### src/rtl/regfile_arb_pkg.sv
// Shared definitions for the register-file write-back arbiter.
// Holds default widths, register-file constants, requester indices and the
// two-way round-robin grant helper used by the arbiter.
package regfile_arb_pkg;

  localparam int unsigned ADDR_WIDTH = 5;
  localparam int unsigned DATA_WIDTH = 32;
  localparam int unsigned NUM_REGS   = 1 << ADDR_WIDTH;
  localparam int unsigned REG_ZERO   = 0;

  // Requester indices; also the encoding of the last-grant pointer.
  localparam bit REQ_ALU = 1'b0;
  localparam bit REQ_MEM = 1'b1;

  // Round-robin pick between two requesters. Bit i of the result grants
  // requester i. On a tie the requester not granted last time wins.
  function automatic logic [1:0] rr_grant(input logic [1:0] valid, input logic last_grant);
    logic [1:0] grant;
    grant = 2'b00;
    case (valid)
      2'b01:   grant = 2'b01;
      2'b10:   grant = 2'b10;
      2'b11:   grant = (last_grant == REQ_MEM) ? 2'b01 : 2'b10;
      default: grant = 2'b00;
    endcase
    return grant;
  endfunction

endpackage

### src/rtl/regfile_wb_arbiter_if.sv
// Write-back bus: two requester handshakes (valid/ready/rd/data) plus the
// registered register-file write port (we/rd/data).
//   master : requester side - drives valid/rd/data, observes ready and the write port
//   slave  : arbiter side   - observes requests, drives ready and the write port
interface regfile_wb_arbiter_if #(
  parameter int unsigned AddrWidth = regfile_arb_pkg::ADDR_WIDTH,
  parameter int unsigned DataWidth = regfile_arb_pkg::DATA_WIDTH
);

  logic                 req0_valid;
  logic                 req0_ready;
  logic [AddrWidth-1:0] req0_rd;
  logic [DataWidth-1:0] req0_data;

  logic                 req1_valid;
  logic                 req1_ready;
  logic [AddrWidth-1:0] req1_rd;
  logic [DataWidth-1:0] req1_data;

  logic                 we;
  logic [AddrWidth-1:0] rd;
  logic [DataWidth-1:0] data;

  modport master (
    output req0_valid, req0_rd, req0_data,
    output req1_valid, req1_rd, req1_data,
    input  req0_ready, req1_ready,
    input  we, rd, data
  );

  modport slave (
    input  req0_valid, req0_rd, req0_data,
    input  req1_valid, req1_rd, req1_data,
    output req0_ready, req1_ready,
    output we, rd, data
  );

endinterface

### src/rtl/regfile_scoreboard.sv
// Pending-write scoreboard: one busy bit per architectural register.
//   clk_i, rst_ni          : clock, synchronous active-low reset
//   set_i / set_idx_i      : mark a register as having a write in flight
//   clr_i / clr_idx_i      : the write to that register commits this edge
//   rs_i/rt_i -> *_busy_o  : combinational lookups for decode
module regfile_scoreboard
  import regfile_arb_pkg::*;
#(
  parameter int unsigned AddrWidth = ADDR_WIDTH
) (
  input  logic                 clk_i,
  input  logic                 rst_ni,
  input  logic                 set_i,
  input  logic [AddrWidth-1:0] set_idx_i,
  input  logic                 clr_i,
  input  logic [AddrWidth-1:0] clr_idx_i,
  input  logic [AddrWidth-1:0] rs_i,
  input  logic [AddrWidth-1:0] rt_i,
  output logic                 rs_busy_o,
  output logic                 rt_busy_o
);

  localparam int unsigned NumRegs = 1 << AddrWidth;

  logic [NumRegs-1:0] busy_q, busy_d;

  // Clear first, then set, so a new issue to the committing register wins.
  always_comb begin
    busy_d = busy_q;
    if (clr_i) begin
      busy_d[clr_idx_i] = 1'b0;
    end
    if (set_i) begin
      busy_d[set_idx_i] = 1'b1;
    end
    busy_d[REG_ZERO] = 1'b0;
  end

  always_ff @(posedge clk_i) begin
    if (!rst_ni) begin
      busy_q <= '0;
    end else begin
      busy_q <= busy_d;
    end
  end

  // Reset is synchronous, so mask lookups while it is held.
  assign rs_busy_o = rst_ni & busy_q[rs_i];
  assign rt_busy_o = rst_ni & busy_q[rt_i];

endmodule

### src/rtl/regfile_wb_arbiter.sv
// Write-back controller for the 32-entry register file's single write port.
// Round-robin arbitrates between the ALU (req0) and memory (req1) requesters,
// registers the winning write one cycle before the register file commits it,
// and tracks in-flight destinations so decode can stall on rs/rt.
//   clk_i, rst_ni             : clock, synchronous active-low reset
//   wb                        : requester handshakes and registered write port
//   issue_valid_i/issue_rd_i  : destination of an instruction issued this cycle
//   rs_i/rt_i                 : decode operand addresses
//   rs_busy_o/rt_busy_o       : operand still has an uncommitted write
module regfile_wb_arbiter
  import regfile_arb_pkg::*;
#(
  parameter int unsigned AddrWidth = ADDR_WIDTH,
  parameter int unsigned DataWidth = DATA_WIDTH
) (
  input  logic                   clk_i,
  input  logic                   rst_ni,
  regfile_wb_arbiter_if.slave    wb,
  input  logic                   issue_valid_i,
  input  logic [AddrWidth-1:0]   issue_rd_i,
  input  logic [AddrWidth-1:0]   rs_i,
  input  logic [AddrWidth-1:0]   rt_i,
  output logic                   rs_busy_o,
  output logic                   rt_busy_o
);

  logic [1:0]           valid;
  logic [1:0]           grant;
  logic                 last_grant_q, last_grant_d;
  logic                 we_q, we_d;
  logic [AddrWidth-1:0] rd_q, rd_d;
  logic [DataWidth-1:0] data_q, data_d;

  assign valid = {wb.req1_valid, wb.req0_valid};

  // Ready only ever goes to a valid requester, so ready alone marks a handshake.
  always_comb begin
    grant = 2'b00;
    if (rst_ni) begin
      grant = rr_grant(valid, last_grant_q);
    end
  end

  assign wb.req0_ready = grant[REQ_ALU];
  assign wb.req1_ready = grant[REQ_MEM];

  // Writes to register zero are accepted but never enable the port.
  always_comb begin
    last_grant_d = last_grant_q;
    we_d         = 1'b0;
    rd_d         = rd_q;
    data_d       = data_q;
    if (grant[REQ_ALU]) begin
      last_grant_d = REQ_ALU;
      we_d         = (wb.req0_rd != AddrWidth'(REG_ZERO));
      rd_d         = wb.req0_rd;
      data_d       = wb.req0_data;
    end else if (grant[REQ_MEM]) begin
      last_grant_d = REQ_MEM;
      we_d         = (wb.req1_rd != AddrWidth'(REG_ZERO));
      rd_d         = wb.req1_rd;
      data_d       = wb.req1_data;
    end
  end

  always_ff @(posedge clk_i) begin
    if (!rst_ni) begin
      last_grant_q <= REQ_MEM;
      we_q         <= 1'b0;
      rd_q         <= '0;
      data_q       <= '0;
    end else begin
      last_grant_q <= last_grant_d;
      we_q         <= we_d;
      rd_q         <= rd_d;
      data_q       <= data_d;
    end
  end

  assign wb.we   = we_q;
  assign wb.rd   = rd_q;
  assign wb.data = data_q;

  // The busy bit clears on the commit edge, when we_q is high for rd_q.
  regfile_scoreboard #(
    .AddrWidth (AddrWidth)
  ) u_scoreboard (
    .clk_i     (clk_i),
    .rst_ni    (rst_ni),
    .set_i     (issue_valid_i),
    .set_idx_i (issue_rd_i),
    .clr_i     (we_q),
    .clr_idx_i (rd_q),
    .rs_i      (rs_i),
    .rt_i      (rt_i),
    .rs_busy_o (rs_busy_o),
    .rt_busy_o (rt_busy_o)
  );

endmodule

### src/flat_wrapper.sv
// flat-port wrapper written by rule: the top's interface ports become plain ports
module regfile_wb_arbiter_flat import regfile_arb_pkg::*;
#(
  parameter int unsigned AddrWidth = ADDR_WIDTH,
  parameter int unsigned DataWidth = DATA_WIDTH
)
  (clk_i, rst_ni, issue_valid_i, issue_rd_i, rs_i, rt_i, rs_busy_o, rt_busy_o, wb_req0_valid, wb_req0_rd, wb_req0_data, wb_req1_valid, wb_req1_rd, wb_req1_data, wb_req0_ready, wb_req1_ready, wb_we, wb_rd, wb_data);
  regfile_wb_arbiter_if #(.AddrWidth(AddrWidth), .DataWidth(DataWidth)) wb_i ();
  input  logic clk_i;
  input  logic rst_ni;
  input  logic issue_valid_i;
  input  logic [AddrWidth-1:0] issue_rd_i;
  input  logic [AddrWidth-1:0] rs_i;
  input  logic [AddrWidth-1:0] rt_i;
  output logic rs_busy_o;
  output logic rt_busy_o;
  input wire logic [$bits(wb_i.req0_valid)-1:0] wb_req0_valid;
  input wire logic [$bits(wb_i.req0_rd)-1:0] wb_req0_rd;
  input wire logic [$bits(wb_i.req0_data)-1:0] wb_req0_data;
  input wire logic [$bits(wb_i.req1_valid)-1:0] wb_req1_valid;
  input wire logic [$bits(wb_i.req1_rd)-1:0] wb_req1_rd;
  input wire logic [$bits(wb_i.req1_data)-1:0] wb_req1_data;
  output wire logic [$bits(wb_i.req0_ready)-1:0] wb_req0_ready;
  output wire logic [$bits(wb_i.req1_ready)-1:0] wb_req1_ready;
  output wire logic [$bits(wb_i.we)-1:0] wb_we;
  output wire logic [$bits(wb_i.rd)-1:0] wb_rd;
  output wire logic [$bits(wb_i.data)-1:0] wb_data;
  assign wb_i.req0_valid = wb_req0_valid;
  assign wb_i.req0_rd = wb_req0_rd;
  assign wb_i.req0_data = wb_req0_data;
  assign wb_i.req1_valid = wb_req1_valid;
  assign wb_i.req1_rd = wb_req1_rd;
  assign wb_i.req1_data = wb_req1_data;
  assign wb_req0_ready = wb_i.req0_ready;
  assign wb_req1_ready = wb_i.req1_ready;
  assign wb_we = wb_i.we;
  assign wb_rd = wb_i.rd;
  assign wb_data = wb_i.data;
  regfile_wb_arbiter #(.AddrWidth(AddrWidth), .DataWidth(DataWidth)) u_core (.clk_i(clk_i), .rst_ni(rst_ni), .wb(wb_i), .issue_valid_i(issue_valid_i), .issue_rd_i(issue_rd_i), .rs_i(rs_i), .rt_i(rt_i), .rs_busy_o(rs_busy_o), .rt_busy_o(rt_busy_o));
endmodule
### config.mk
export PLATFORM = asap7
export DESIGN_NAME = regfile_wb_arbiter_flat
export DESIGN_NICKNAME = d
export VERILOG_FILES = /design/src/rtl/regfile_arb_pkg.sv /design/src/rtl/regfile_wb_arbiter_if.sv /design/src/rtl/regfile_scoreboard.sv /design/src/rtl/regfile_wb_arbiter.sv /design/src/flat_wrapper.sv
export SDC_FILE = /design/constraint.sdc
export NUM_CORES = 1
export LEC_CHECK = 0
export ABC_CLOCK_PERIOD_IN_PS = 330
export BUFFER_PORTS_ARGS = -buffer_cell BUFx2_ASAP7_75t_R
export CAP_MARGIN = 20
export CORE_AREA = 1 1 13.5 10.6
export CORNER = TC
export DETAILED_ROUTE_END_ITERATION = 16
export DIE_AREA = 0 0 14.5 11.6
export PLACE_DENSITY_LB_ADDON = 0.1
export SLEW_MARGIN = 20
export SYNTH_ARGS = -nofsm -noshare
export SYNTH_HDL_FRONTEND = slang
export SYNTH_SLANG_ARGS = --single-unit
### constraint.sdc
# times in ps, capacitances in fF
create_clock -name clk_i -period 330 [get_ports clk_i]
set_clock_uncertainty 10 [all_clocks]
set_input_delay 33 -clock clk_i [delete_from_list [all_inputs] [get_ports clk_i]]
set_output_delay 33 -clock clk_i [all_outputs]
set_load 0.5 [all_outputs]
==> results.json, run 1 <==
{
  "status": "complete, but fails checks",
  "syn_to_final_growth_pct": 24.4,
  "cts_buffer_depth": 2,
  "ctsRootBufferMaster": "BUFx4",
  "grt_pass1_wl_um": 2420,
  "crit_path_end_kind": "primary output",
  "cts.sinks": 70,
  "synth_ff_type": "DFFHQNx1",
  "grtUsageTotal_pct": 11.0,
  "p_per_area_nw_per_um2": 8000,
  "io_buffers": 135,
  "critical_path_class": "reg -> out",
  "worstPathArrival_ps": 321,
  "fmax_mhz": 2750,
  "initial_utilization_pct": 52.7,
  "critPathLaunchType": "flop",
  "gp_congestion": 0.573,
  "failed_checks": "setup timing",
  "fin_nets": 809,
  "yosys.area.top_type": "DFFHQNx1",
  "pwr-share-clk_pct": 31.5,
  "cp.required_ps": 287,
  "ys_ff_latch": 70,
  "p_int_uw": 454,
  "path_clk_slew_ps": 23,
  "wire_per_inst_um": 1.92,
  "rows": 35,
  "async_reset_ff_share_pct": 0,
  "dieArea_sq_um": 168,
  "drv_cap": 0,
  "synth_comb_area_leader": "compound AO/OA/AOI/OAI gates",
  "vias": 5525,
  "worst_slew_pin_slew_ps": 109,
  "postLayoutCellArea_sq_um": 77.3,
  "cts_tree": "done",
  "grt_max_degree": 49,
  "finalCriticalPeriod_ps": 364,
  "yosys_warnings": 1,
  "ys_top_cells_by_area": "DFFHQNx1 33%, OA211x2 17%, NAND2x1 9.1%, INVx1 7.5%, OA21x2 4.1%",
  "yosys.area_share.simple_pct": 21.6,
  "syn_inst": 551,
  "viasPerCell": 7.00,
  "die_h_um": 11.6,
  "placed_area_sq_um": 72.1,
  "syn-cell-area_sq_um": 62.2,
  "synth_compound_area_share_pct": 32.9,
  "switchingPower_uw": 165,
  "ant_nets": 0,
  "setup_ws_ps": -34.0,
  "ios": 136,
  "min_path_type": "in -> reg",
  "diodes": 0,
  "synth_common_cells": "106 x INVx1, 93 x OA211x2, 70 x DFFHQNx1",
  "slew_headroom_pct": 66.0,
  "rsz0062_at_grt": "yes",
  "insertion_delay_ps": 63,
  "setup_viol": 2,
  "synth_most_common_cell": "INVx1",
  "synth_fa_ha_area_share_pct": 0,
  "drc_errors": 0,
  "p_comb_share_pct": 24.0,
  "synth_xor_area_share_pct": 0,
  "grt-ovfl-total": 0,
  "synth.avg_cell_area_sq_um": 0.113,
  "htree_levels": 3,
  "preCtsSetupSlack_ps": 16.0,
  "dpl.hpwl_um": 1140,
  "numCtsBuffers": 9,
  "coreArea_sq_um": 118,
  "hold_violations": 0,
  "drtIter0Drc": 160,
  "synth_nets": 645,
  "power_frac_seq_pct": 44.5,
  "dieWidth_um": 14.5,
  "firstDrtPassIters": 4,
  "slew_violations": 0,
  "routed_wl_um": 1520,
  "yosysSeqAreaShare_pct": 32.8,
  "ir_drop_uv": 3530,
  "synth_top_area_share_pct": 32.8,
  "cp_max_fo": 3,
  "switching_share_pct": 26.6,
  "finalCritPeriodShare_pct": 110,
  "synth_cell_types": 21,
  "grt_pass1_vias": 5251,
  "leakagePower_nw": 69.8,
  "drive_above_1_share_pct": 48.8
}
## state kept, by name, indices dropped and copies added, names as in the netlist
signal,cells
u_core.wb.we,1
u_core.last_grant_q,1
u_core.u_scoreboard.busy_q,31
u_core.wb.rd,5
u_core.wb.data,32
## area by class of cell
type / instances / area [sq um]
clock buffers: 14 / 1.82
clock inverters: 1 / 0.102
fillers: 665 / 40.5
inverters: 107 / 4.69
multi-input cells: 336 / 33.8
flip-flops and latches: 70 / 20.4
well taps: 70 / 2.04
repair buffers: 191 / 14.4
## power by group through the flow
stage | registers (mW) | clock network, mW | logic (mW)
floorplan | 0.284 | 0 | 0.0981
global placement | 0.285 | 0 | 0.138
detailed placement | 0.286 | 0 | 0.139
CTS | 0.275 | 0.197 | 0.147
global route | 0.276 | 0.204 | 0.156
finish | 0.275 | 0.195 | 0.148
## layout by cell type (no fill, tap or decap)
master,Yosys,final
BUFx4,0,9
BUFx2,32,175
AND2x2,25,25
BUFx10,0,1
BUFx4f,0,1
OA21x2,25,25
BUFx6f,0,4
OR2x2,1,1
BUFx24,0,1
AO22x1,4,4
AOI21x1,20,20
INVx2,1,1
DFFHQNx1,70,70
NOR2x1,7,7
AND3x1,21,21
AO21x1,29,29
AO32x1,2,2
OAI21x1,12,12
BUFx3,4,14
OR5x1,2,2
INVx5,0,1
AND4x1,10,10
NAND2x1,65,65
OA211x2,93,93
INVx1,106,106
OR3x1,20,20
## per-layer routing
metal	GRT usage [%]	up-vias	wire length [um]
M1	-	2191	-
M2	26.1	2828	599
M3	20.2	415	672
M4	3.80	91	171
M5	3.79	0	72
M6	0	0	0
M7	0	-	0
## timing repair
action                                  CTS  global route
endpoints found under the setup margin    2             2
setup buffers                             4             0
hold buffers                             36             4
pin swaps                                 5             1
endpoints found under the hold margin    34             4
resized for setup                         1             1
## worst paths after layout
check | slack, ps | cells after the start | startpoint | to
max | -34 | 7 | u_core.u_scoreboard.busy_q[7]$_SDFF_PN0_ | rs_busy_o
min | 3 | 5 | wb_req0_valid | u_core.last_grant_q$_SDFFE_PN1P_
max reg2reg | 65 | 6 | u_core.last_grant_q$_SDFFE_PN1P_ | u_core.wb.data[23]$_SDFFE_PN0P_
min reg2reg | 65 | 2 | u_core.u_scoreboard.busy_q[20]$_SDFF_PN0_ | u_core.u_scoreboard.busy_q[20]$_SDFF_PN0_
## critical path: stages, from the launching register on
cell	delay, ps
DFFHQNx1	63
NAND2x1	12
OA211x2	36
OR3x1	29
OA211x2	35
OR3x1	28
OA211x2	35
BUFx3	19
## per-stage QoR
| step | hold slack (ps) | std cells | total power [mW] | setup TNS, ps | utilization (%) |
|---|---|---|---|---|---|
| final | 2.91 | 789 | 0.619 | -65.4 | 65.6 |
| after detailed placement | 51.8 | 730 | 0.424 | 0 | 61.2 |
| after floorplan | 28.4 | 551 | 0.382 | 0 | - |
| after CTS | 0.0754 | 785 | 0.619 | -67.2 | 65.3 |
| after global placement | 51.1 | 730 | 0.423 | 0 | 61.2 |
| after global routing | 0.296 | 789 | 0.636 | -85.0 | 65.6 |
## cells by family (layout without fill, tap and decap cells)
kind of cell,after synthesis,count (layout)
buffers and inverters,145,313
flip-flops,70,70
AND/OR/NAND/NOR,151,151
AO/OA/AOI/OAI,185,185
No activity file was read; power rests on OpenSTA's default activity.
==> run 2: changes to the inputs <==
- CORE_AREA: 1 1 13.5 10.6 -> 1 1 13.7 10.7
- DIE_AREA: 0 0 14.5 11.6 -> 0 0 14.7 11.7
- SYNTH_HIERARCHICAL: unset -> 1
- SYNTH_MINIMUM_KEEP_SIZE: unset -> 0
==> run 2 against run 1 <==
Compared with the run above:
- via count up 3.5%
- utilization up 0.72 points
- power up 6.1%
- sequential share of layout area down 0.62 points
- the flow still finishes with violations (setup timing)
- critical endpoint is now rt_busy_o
- worst hold slack better by 3.4 ps
- wire length up 6.7%
- combinational power up 7%
==> results.json, run 2 <==
{
  "finalCritPeriodShare_pct": 106,
  "reg2regPathDepth": 5,
  "final_core_util_pct": 66.3,
  "path_clk_slew_ps": 25,
  "ir_drop_uv": 2530,
  "async_reset_ff_share_pct": 0,
  "r2r-end": "u_core/wb.rd[3]$_SDFFE_PN0P_",
  "dpl.cell_count": 696,
  "fmax_mhz": 2850,
  "final_cell_mix": "210 x BUFx2, 94 x AND3x1, 76 x INVx1, 70 x DFFHQNx1, 33 x AO21x1",
  "worstSetupPathDepth": 7,
  "status": "complete, but fails checks",
  "min_path_type": "in -> reg",
  "synth_xor_area_share_pct": 0,
  "synth_ff_type": "DFFHQNx1",
  "grt_pass1_vias": 5410,
  "wire_per_inst_um": 2.05,
  "power_uw": 656,
  "insertion_delay_ps": 63,
  "rsz0062_at_grt": "yes",
  "fin_setup_tns_ps": -37.9,
  "postLayoutCellArea_sq_um": 79.2,
  "grtUsageTotal_pct": 11.6,
  "critPathLaunchType": "flop",
  "rows": 35,
  "synth_top_area_share_pct": 32.1,
  "io_buffers": 135,
  "finalCriticalPeriod_ps": 351,
  "drc_errors": 0,
  "synth.avg_cell_area_sq_um": 0.120,
  "ys_ff_latch": 70,
  "cts_buffer_depth": 2,
  "reg2reg_slack_ps": 80,
  "crit_buf_inv": 1,
  "synth_cell_types": 32,
  "crit_path_end_kind": "primary output",
  "instances_no_fill": 790,
  "largest_reg_flops": 32,
  "dieWidth_um": 14.7,
  "ios": 136,
  "fin_nets": 809,
  "fill_cells": 664,
  "synth_compound_area_share_pct": 27.3,
  "min_to": "u_core/u_scoreboard/busy_q[29]$_SDFF_PN0_",
  "preCtsSetupSlack_ps": 26.8,
  "p_per_area_nw_per_um2": 8290,
  "routed_wl_um": 1620,
  "syn_inst": 531,
  "diodes": 0,
  "drv_cap": 0,
  "hold-path-cell-count": 3,
  "placed_area_sq_um": 71.2,
  "setup_viol": 2,
  "crit_chain": "AND2x2 > AO21x1 > AND3x1 > OR4x1 > NAND3x1 > AND3x2 > BUFx3",
  "setup_ws_ps": -20.7,
  "multi_input_area_sq_um": 34.9,
  "timing.rr.start": "u_core/last_grant_q$_SDFFE_PN1P_",
  "holdWs_ps": 6.31,
  "cts.sinks": 70,
  "coreArea_sq_um": 119,
  "crit_start": "u_core/u_scoreboard/busy_q[23]$_SDFF_PN0_",
  "slew_headroom_pct": 59.8,
  "worstPathArrival_ps": 308,
  "yosysSeqAreaShare_pct": 32.1,
  "crit_path_max_incr_delay_ps": 67,
  "crit_path_top_delay_cell": "DFFHQNx1",
  "wl_m3_um": 701,
  "synth_nets": 625,
  "grt_max_degree": 62,
  "cts_tree": "done",
  "viasPerCell": 7.24,
  "grt-ovfl-total": 0,
  "synth_common_cells": "94 x AND3x1, 76 x INVx1, 70 x DFFHQNx1",
  "yosys.area.top_type": "DFFHQNx1",
  "slew_violations": 0,
  "worst_slew_pin_slew_ps": 129,
  "ant_nets": 0,
  "gp_congestion": 0.604,
  "ctsRootBufferMaster": "BUFx4",
  "die_h_um": 11.7,
  "leakagePower_nw": 70.2,
  "hold_start": "issue_rd_i[3]",
  "drtIter0Drc": 172,
  "syn_to_final_growth_pct": 24.6,
  "syn-cell-area_sq_um": 63.6,
  "htree_levels": 3,
  "ys_top_cells_by_area": "DFFHQNx1 32%, AND3x1 13%, AO221x2 7.6%, INVx1 5.2%, AO21x1 4.5%",
  "critical_path_class": "reg -> out",
  "firstDrtPassIters": 4,
  "drt-m2-wl_um": 621,
  "hold_violations": 0,
  "routed-wl-m4_um": 215,
  "grt_pass1_wl_um": 2560,
  "synth_most_common_cell": "AND3x1",
  "yosys.area_share.simple_pct": 27.6,
  "yosys_warnings": 34,
  "regArea_sq_um": 20.4,
  "dieArea_sq_um": 172,
  "mostFrequentLayoutCell": "BUFx2",
  "numCtsBuffers": 9,
  "critPathTopFamily": "simple AND/OR/NAND/NOR gates",
  "synth_fa_ha_area_share_pct": 0,
  "synth_comb_area_leader": "simple AND/OR/NAND/NOR gates",
  "vias": 5717,
  "initial_utilization_pct": 53.2,
  "cp_max_fo": 3,
  "dpl.hpwl_um": 1160,
  "cp.required_ps": 287,
  "failed_checks": "setup timing",
  "drive_above_1_share_pct": 47.4
}
run 2: changes by cell type after synthesis, moves of 5 or more:
cell     before  now
AOI21x1      20   12
BUFx2        32   25
BUFx6f        0    8
NAND2x1      65   28
AND3x1       21   94
OA211x2      93   24
INVx1       106   76
AND2x2       25   30
OAI21x1      12   22
OA21x2       25   14
AO221x2       0   30
AO221x1       0    8
run 2: area by class of cell:
type                            instances  area share, %
Tap cell                               70           2.58
Inverter                               76           4.20
Multi-Input combinational cell        339           44.1
Sequential cell                        70           25.8
Clock inverter                          2          0.239
Clock buffer                           14           2.65
Timing Repair Buffer                  219           20.5
run 2: repair_timing:
item / in CTS / in global routing
setup buffers: 2 / 0
setup endpoints to repair: 2 / 2
endpoints found under the hold margin: 38 / 0
resized for setup: 2 / 0
pin swaps: 7 / 2
hold buffers: 76 / 0
run 2: kinds of logic (layout without fill, tap and decap cells):
group                  Yosys count  in the layout
buffers and inverters          122            311
AND/OR/NAND/NOR                194            194
flip-flops                      70             70
AO/OA/AOI/OAI                  145            145
run 2: layer usage:
metal	up-vias	track usage, %	share of wire, %
M7	-	0	0
M3	462	20.4	43
M4	82	4.64	13
M1	2228	-	-
M5	0	4.11	4.9
M6	0	0	0
M2	2945	28.0	38
run 2: how the worst max path moves through the flow:
stage	end	slack [ps]
after CTS	rt_busy_o	-20
after global routing	rt_busy_o	-29
after floorplan	rt_busy_o	77
after global placement	rs_busy_o	30
after detailed placement	rs_busy_o	27
final	rt_busy_o	-21
run 2: where the power goes:
| part | switching (mW) | internal (mW) | leakage (nW) |
|---|---|---|---|
| logic | 0.0736 | 0.0855 | 51.4 |
| registers | 0.00546 | 0.268 | 15.7 |
| clock network | 0.0976 | 0.126 | 3.08 |
| total | 0.177 | 0.479 | 70.2 |
run 2: worst min-delay path, cell delays in order:
cell    delay [ps]
BUFx2           23
AND4x1          18
OA21x2          22
==> run 3: changes to the inputs <==
- PLACE_DENSITY_LB_ADDON: 0.1 -> 0.12
==> run 3 against run 2 <==
Compared with the run above:
- the run still ends with setup timing unresolved
- register-to-register slack improved by 2 ps
- first-iteration DRC count increased by 5.8%
- flip-flop and latch count unchanged
- critical path type unchanged
- critical endpoint is now rs_busy_o
- highest routed layer unchanged
==> results.json, run 3 (same netlist as run 2, synthesis figures left out) <==
{
  "finalCriticalPeriod_ps": 348,
  "fmax_mhz": 2870,
  "critical_path_class": "reg -> out",
  "min_path_type": "in -> reg",
  "placed_area_sq_um": 71.0,
  "grt-ovfl-total": 0,
  "drtIter0Drc": 182,
  "mostFrequentLayoutCell": "BUFx2",
  "crit_path_end_kind": "primary output",
  "vias": 5689,
  "min_to": "u_core/wb.rd[2]$_SDFFE_PN0P_",
  "cts.sinks": 70,
  "rows": 35,
  "fin_nets": 808,
  "finalCritPeriodShare_pct": 106,
  "critPathLaunchType": "flop",
  "viasPerCell": 7.22,
  "cts_buffer_depth": 2,
  "leakagePower_nw": 69.7,
  "status": "complete, but fails checks",
  "drive_above_1_share_pct": 47.2,
  "ant_nets": 0,
  "crit_chain": "NAND2x1 > OA211x2 > OR3x1 > OA211x2 > OR3x1 > AND3x2 > BUFx3",
  "routed_wl_um": 1610,
  "worst_slew_pin_slew_ps": 136,
  "syn_to_final_growth_pct": 23.9,
  "diodes": 0,
  "ctsRootBufferMaster": "BUFx4",
  "coreArea_sq_um": 119,
  "setup_viol": 2,
  "setup_ws_ps": -18.2,
  "drv_cap": 0,
  "drc_errors": 0,
  "final_cell_mix": "206 x BUFx2, 94 x AND3x1, 76 x INVx1, 70 x DFFHQNx1, 33 x AO21x1",
  "cts_tree": "done",
  "grtUsageTotal_pct": 11.5,
  "critPathTopFamily": "simple AND/OR/NAND/NOR gates",
  "firstDrtPassIters": 4,
  "gp_congestion": 0.600,
  "reg2reg_slack_ps": 82,
  "crit_path_top_delay_cell": "DFFHQNx1",
  "hold_start": "wb_req1_rd[2]",
  "grt_pass1_vias": 5362,
  "rsz0062_at_grt": "yes",
  "failed_checks": "setup timing",
  "reg2regPathDepth": 5,
  "crit_buf_inv": 1,
  "die_h_um": 11.7,
  "slew_headroom_pct": 57.4,
  "grt_pass1_wl_um": 2550,
  "ir_drop_uv": 3210,
  "dieWidth_um": 14.7,
  "timing.rr.start": "u_core/last_grant_q$_SDFFE_PN1P_",
  "final_core_util_pct": 66.0,
  "largest_reg_flops": 32,
  "numCtsBuffers": 9,
  "cp_max_fo": 3,
  "crit_path_max_incr_delay_ps": 66,
  "dpl.hpwl_um": 1170,
  "io_buffers": 135,
  "r2r-end": "u_core/wb.data[0]$_SDFFE_PN0P_",
  "postLayoutCellArea_sq_um": 78.8,
  "hold-path-cell-count": 3,
  "dieArea_sq_um": 172,
  "grt_max_degree": 47,
  "slew_violations": 0,
  "hold_violations": 0,
  "initial_utilization_pct": 53.2,
  "p_per_area_nw_per_um2": 8040,
  "insertion_delay_ps": 62,
  "ios": 136,
  "wire_per_inst_um": 2.05,
  "cp.required_ps": 287,
  "worstPathArrival_ps": 305,
  "path_clk_slew_ps": 24,
  "htree_levels": 3
}
[run 3: cell count changes in the layout (fill, tap and decap cells not counted), sizes merged]
cell | before | now
BUF | 233 | 230
INV | 78 | 79
[run 3: how the worst max path moves through the flow]
| stage | from | endpoint | slack, ps | cells past startpoint |
|---|---|---|---|---|
| final | u_core/u_scoreboard/busy_q[7]$_SDFF_PN0_ | rs_busy_o | -18 | 7 |
| after global routing | u_core/u_scoreboard/busy_q[7]$_SDFF_PN0_ | rs_busy_o | -26 | 7 |
| after CTS | u_core/u_scoreboard/busy_q[7]$_SDFF_PN0_ | rt_busy_o | -18 | 7 |
| after detailed placement | rt_i[0] | rt_busy_o | 20 | 8 |
| after global placement | rt_i[0] | rt_busy_o | 23 | 8 |
| after floorplan | u_core/u_scoreboard/busy_q[7]$_SDFF_PN0_ | rt_busy_o | 77 | 6 |
[run 3: power by group]
group / internal [mW] / total, mW / switching (mW)
combinational: 0.0845 / 0.158 / 0.0735
sequential: 0.268 / 0.273 / 0.00545
clock: 0.109 / 0.202 / 0.0933
total: 0.461 / 0.633 / 0.172
[run 3: tightest hold or removal path: stages]
cell     delay, ps
BUFx2           16
AND3x1          14
AO221x2         26
[run 3: layer usage]
| layer | routed length [um] | part of all wire, % | vias to the layer above | track usage, % |
|---|---|---|---|---|
| M6 | 0 | 0 | 0 | 0 |
| M5 | 88 | 5.5 | 0 | 4.45 |
| M1 | - | - | 2225 | - |
| M2 | 642 | 40 | 2940 | 28.4 |
| M7 | 0 | 0 | - | 0 |
| M4 | 203 | 13 | 91 | 3.78 |
| M3 | 678 | 42 | 433 | 20.0 |
[run 3: stage by stage]
step                setup slack, ps  cells  hold WS, ps  total power, mW  TNS (ps)
floorplan                      77.0    531         29.9            0.384         0
global placement               22.6    696         54.9            0.419         0
detailed placement             19.7    696         55.9            0.420         0
CTS                           -18.2    786        0.484            0.633     -34.8
global route                  -26.5    788       0.0300            0.650     -52.5
finish                        -18.2    788         1.88            0.633     -36.3
[run 3: area by class of cell]
class / count / area, sq um
timing repair buffer: 218 / 16.1
clock buffer: 12 / 1.76
clock inverter: 3 / 0.262
inverter: 76 / 3.32
fill: 673 / 40.6
multi-input combinational: 339 / 34.9
tap: 70 / 2.04
sequential: 70 / 20.4
[run 3: timing repair]
action | CTS | global route
hold buffers | 72 | 1
endpoints found under the hold margin | 38 | 1
resized for setup | 2 | 0
setup buffers | 3 | 1
pin swaps | 3 | 2
setup endpoints to repair | 2 | 2
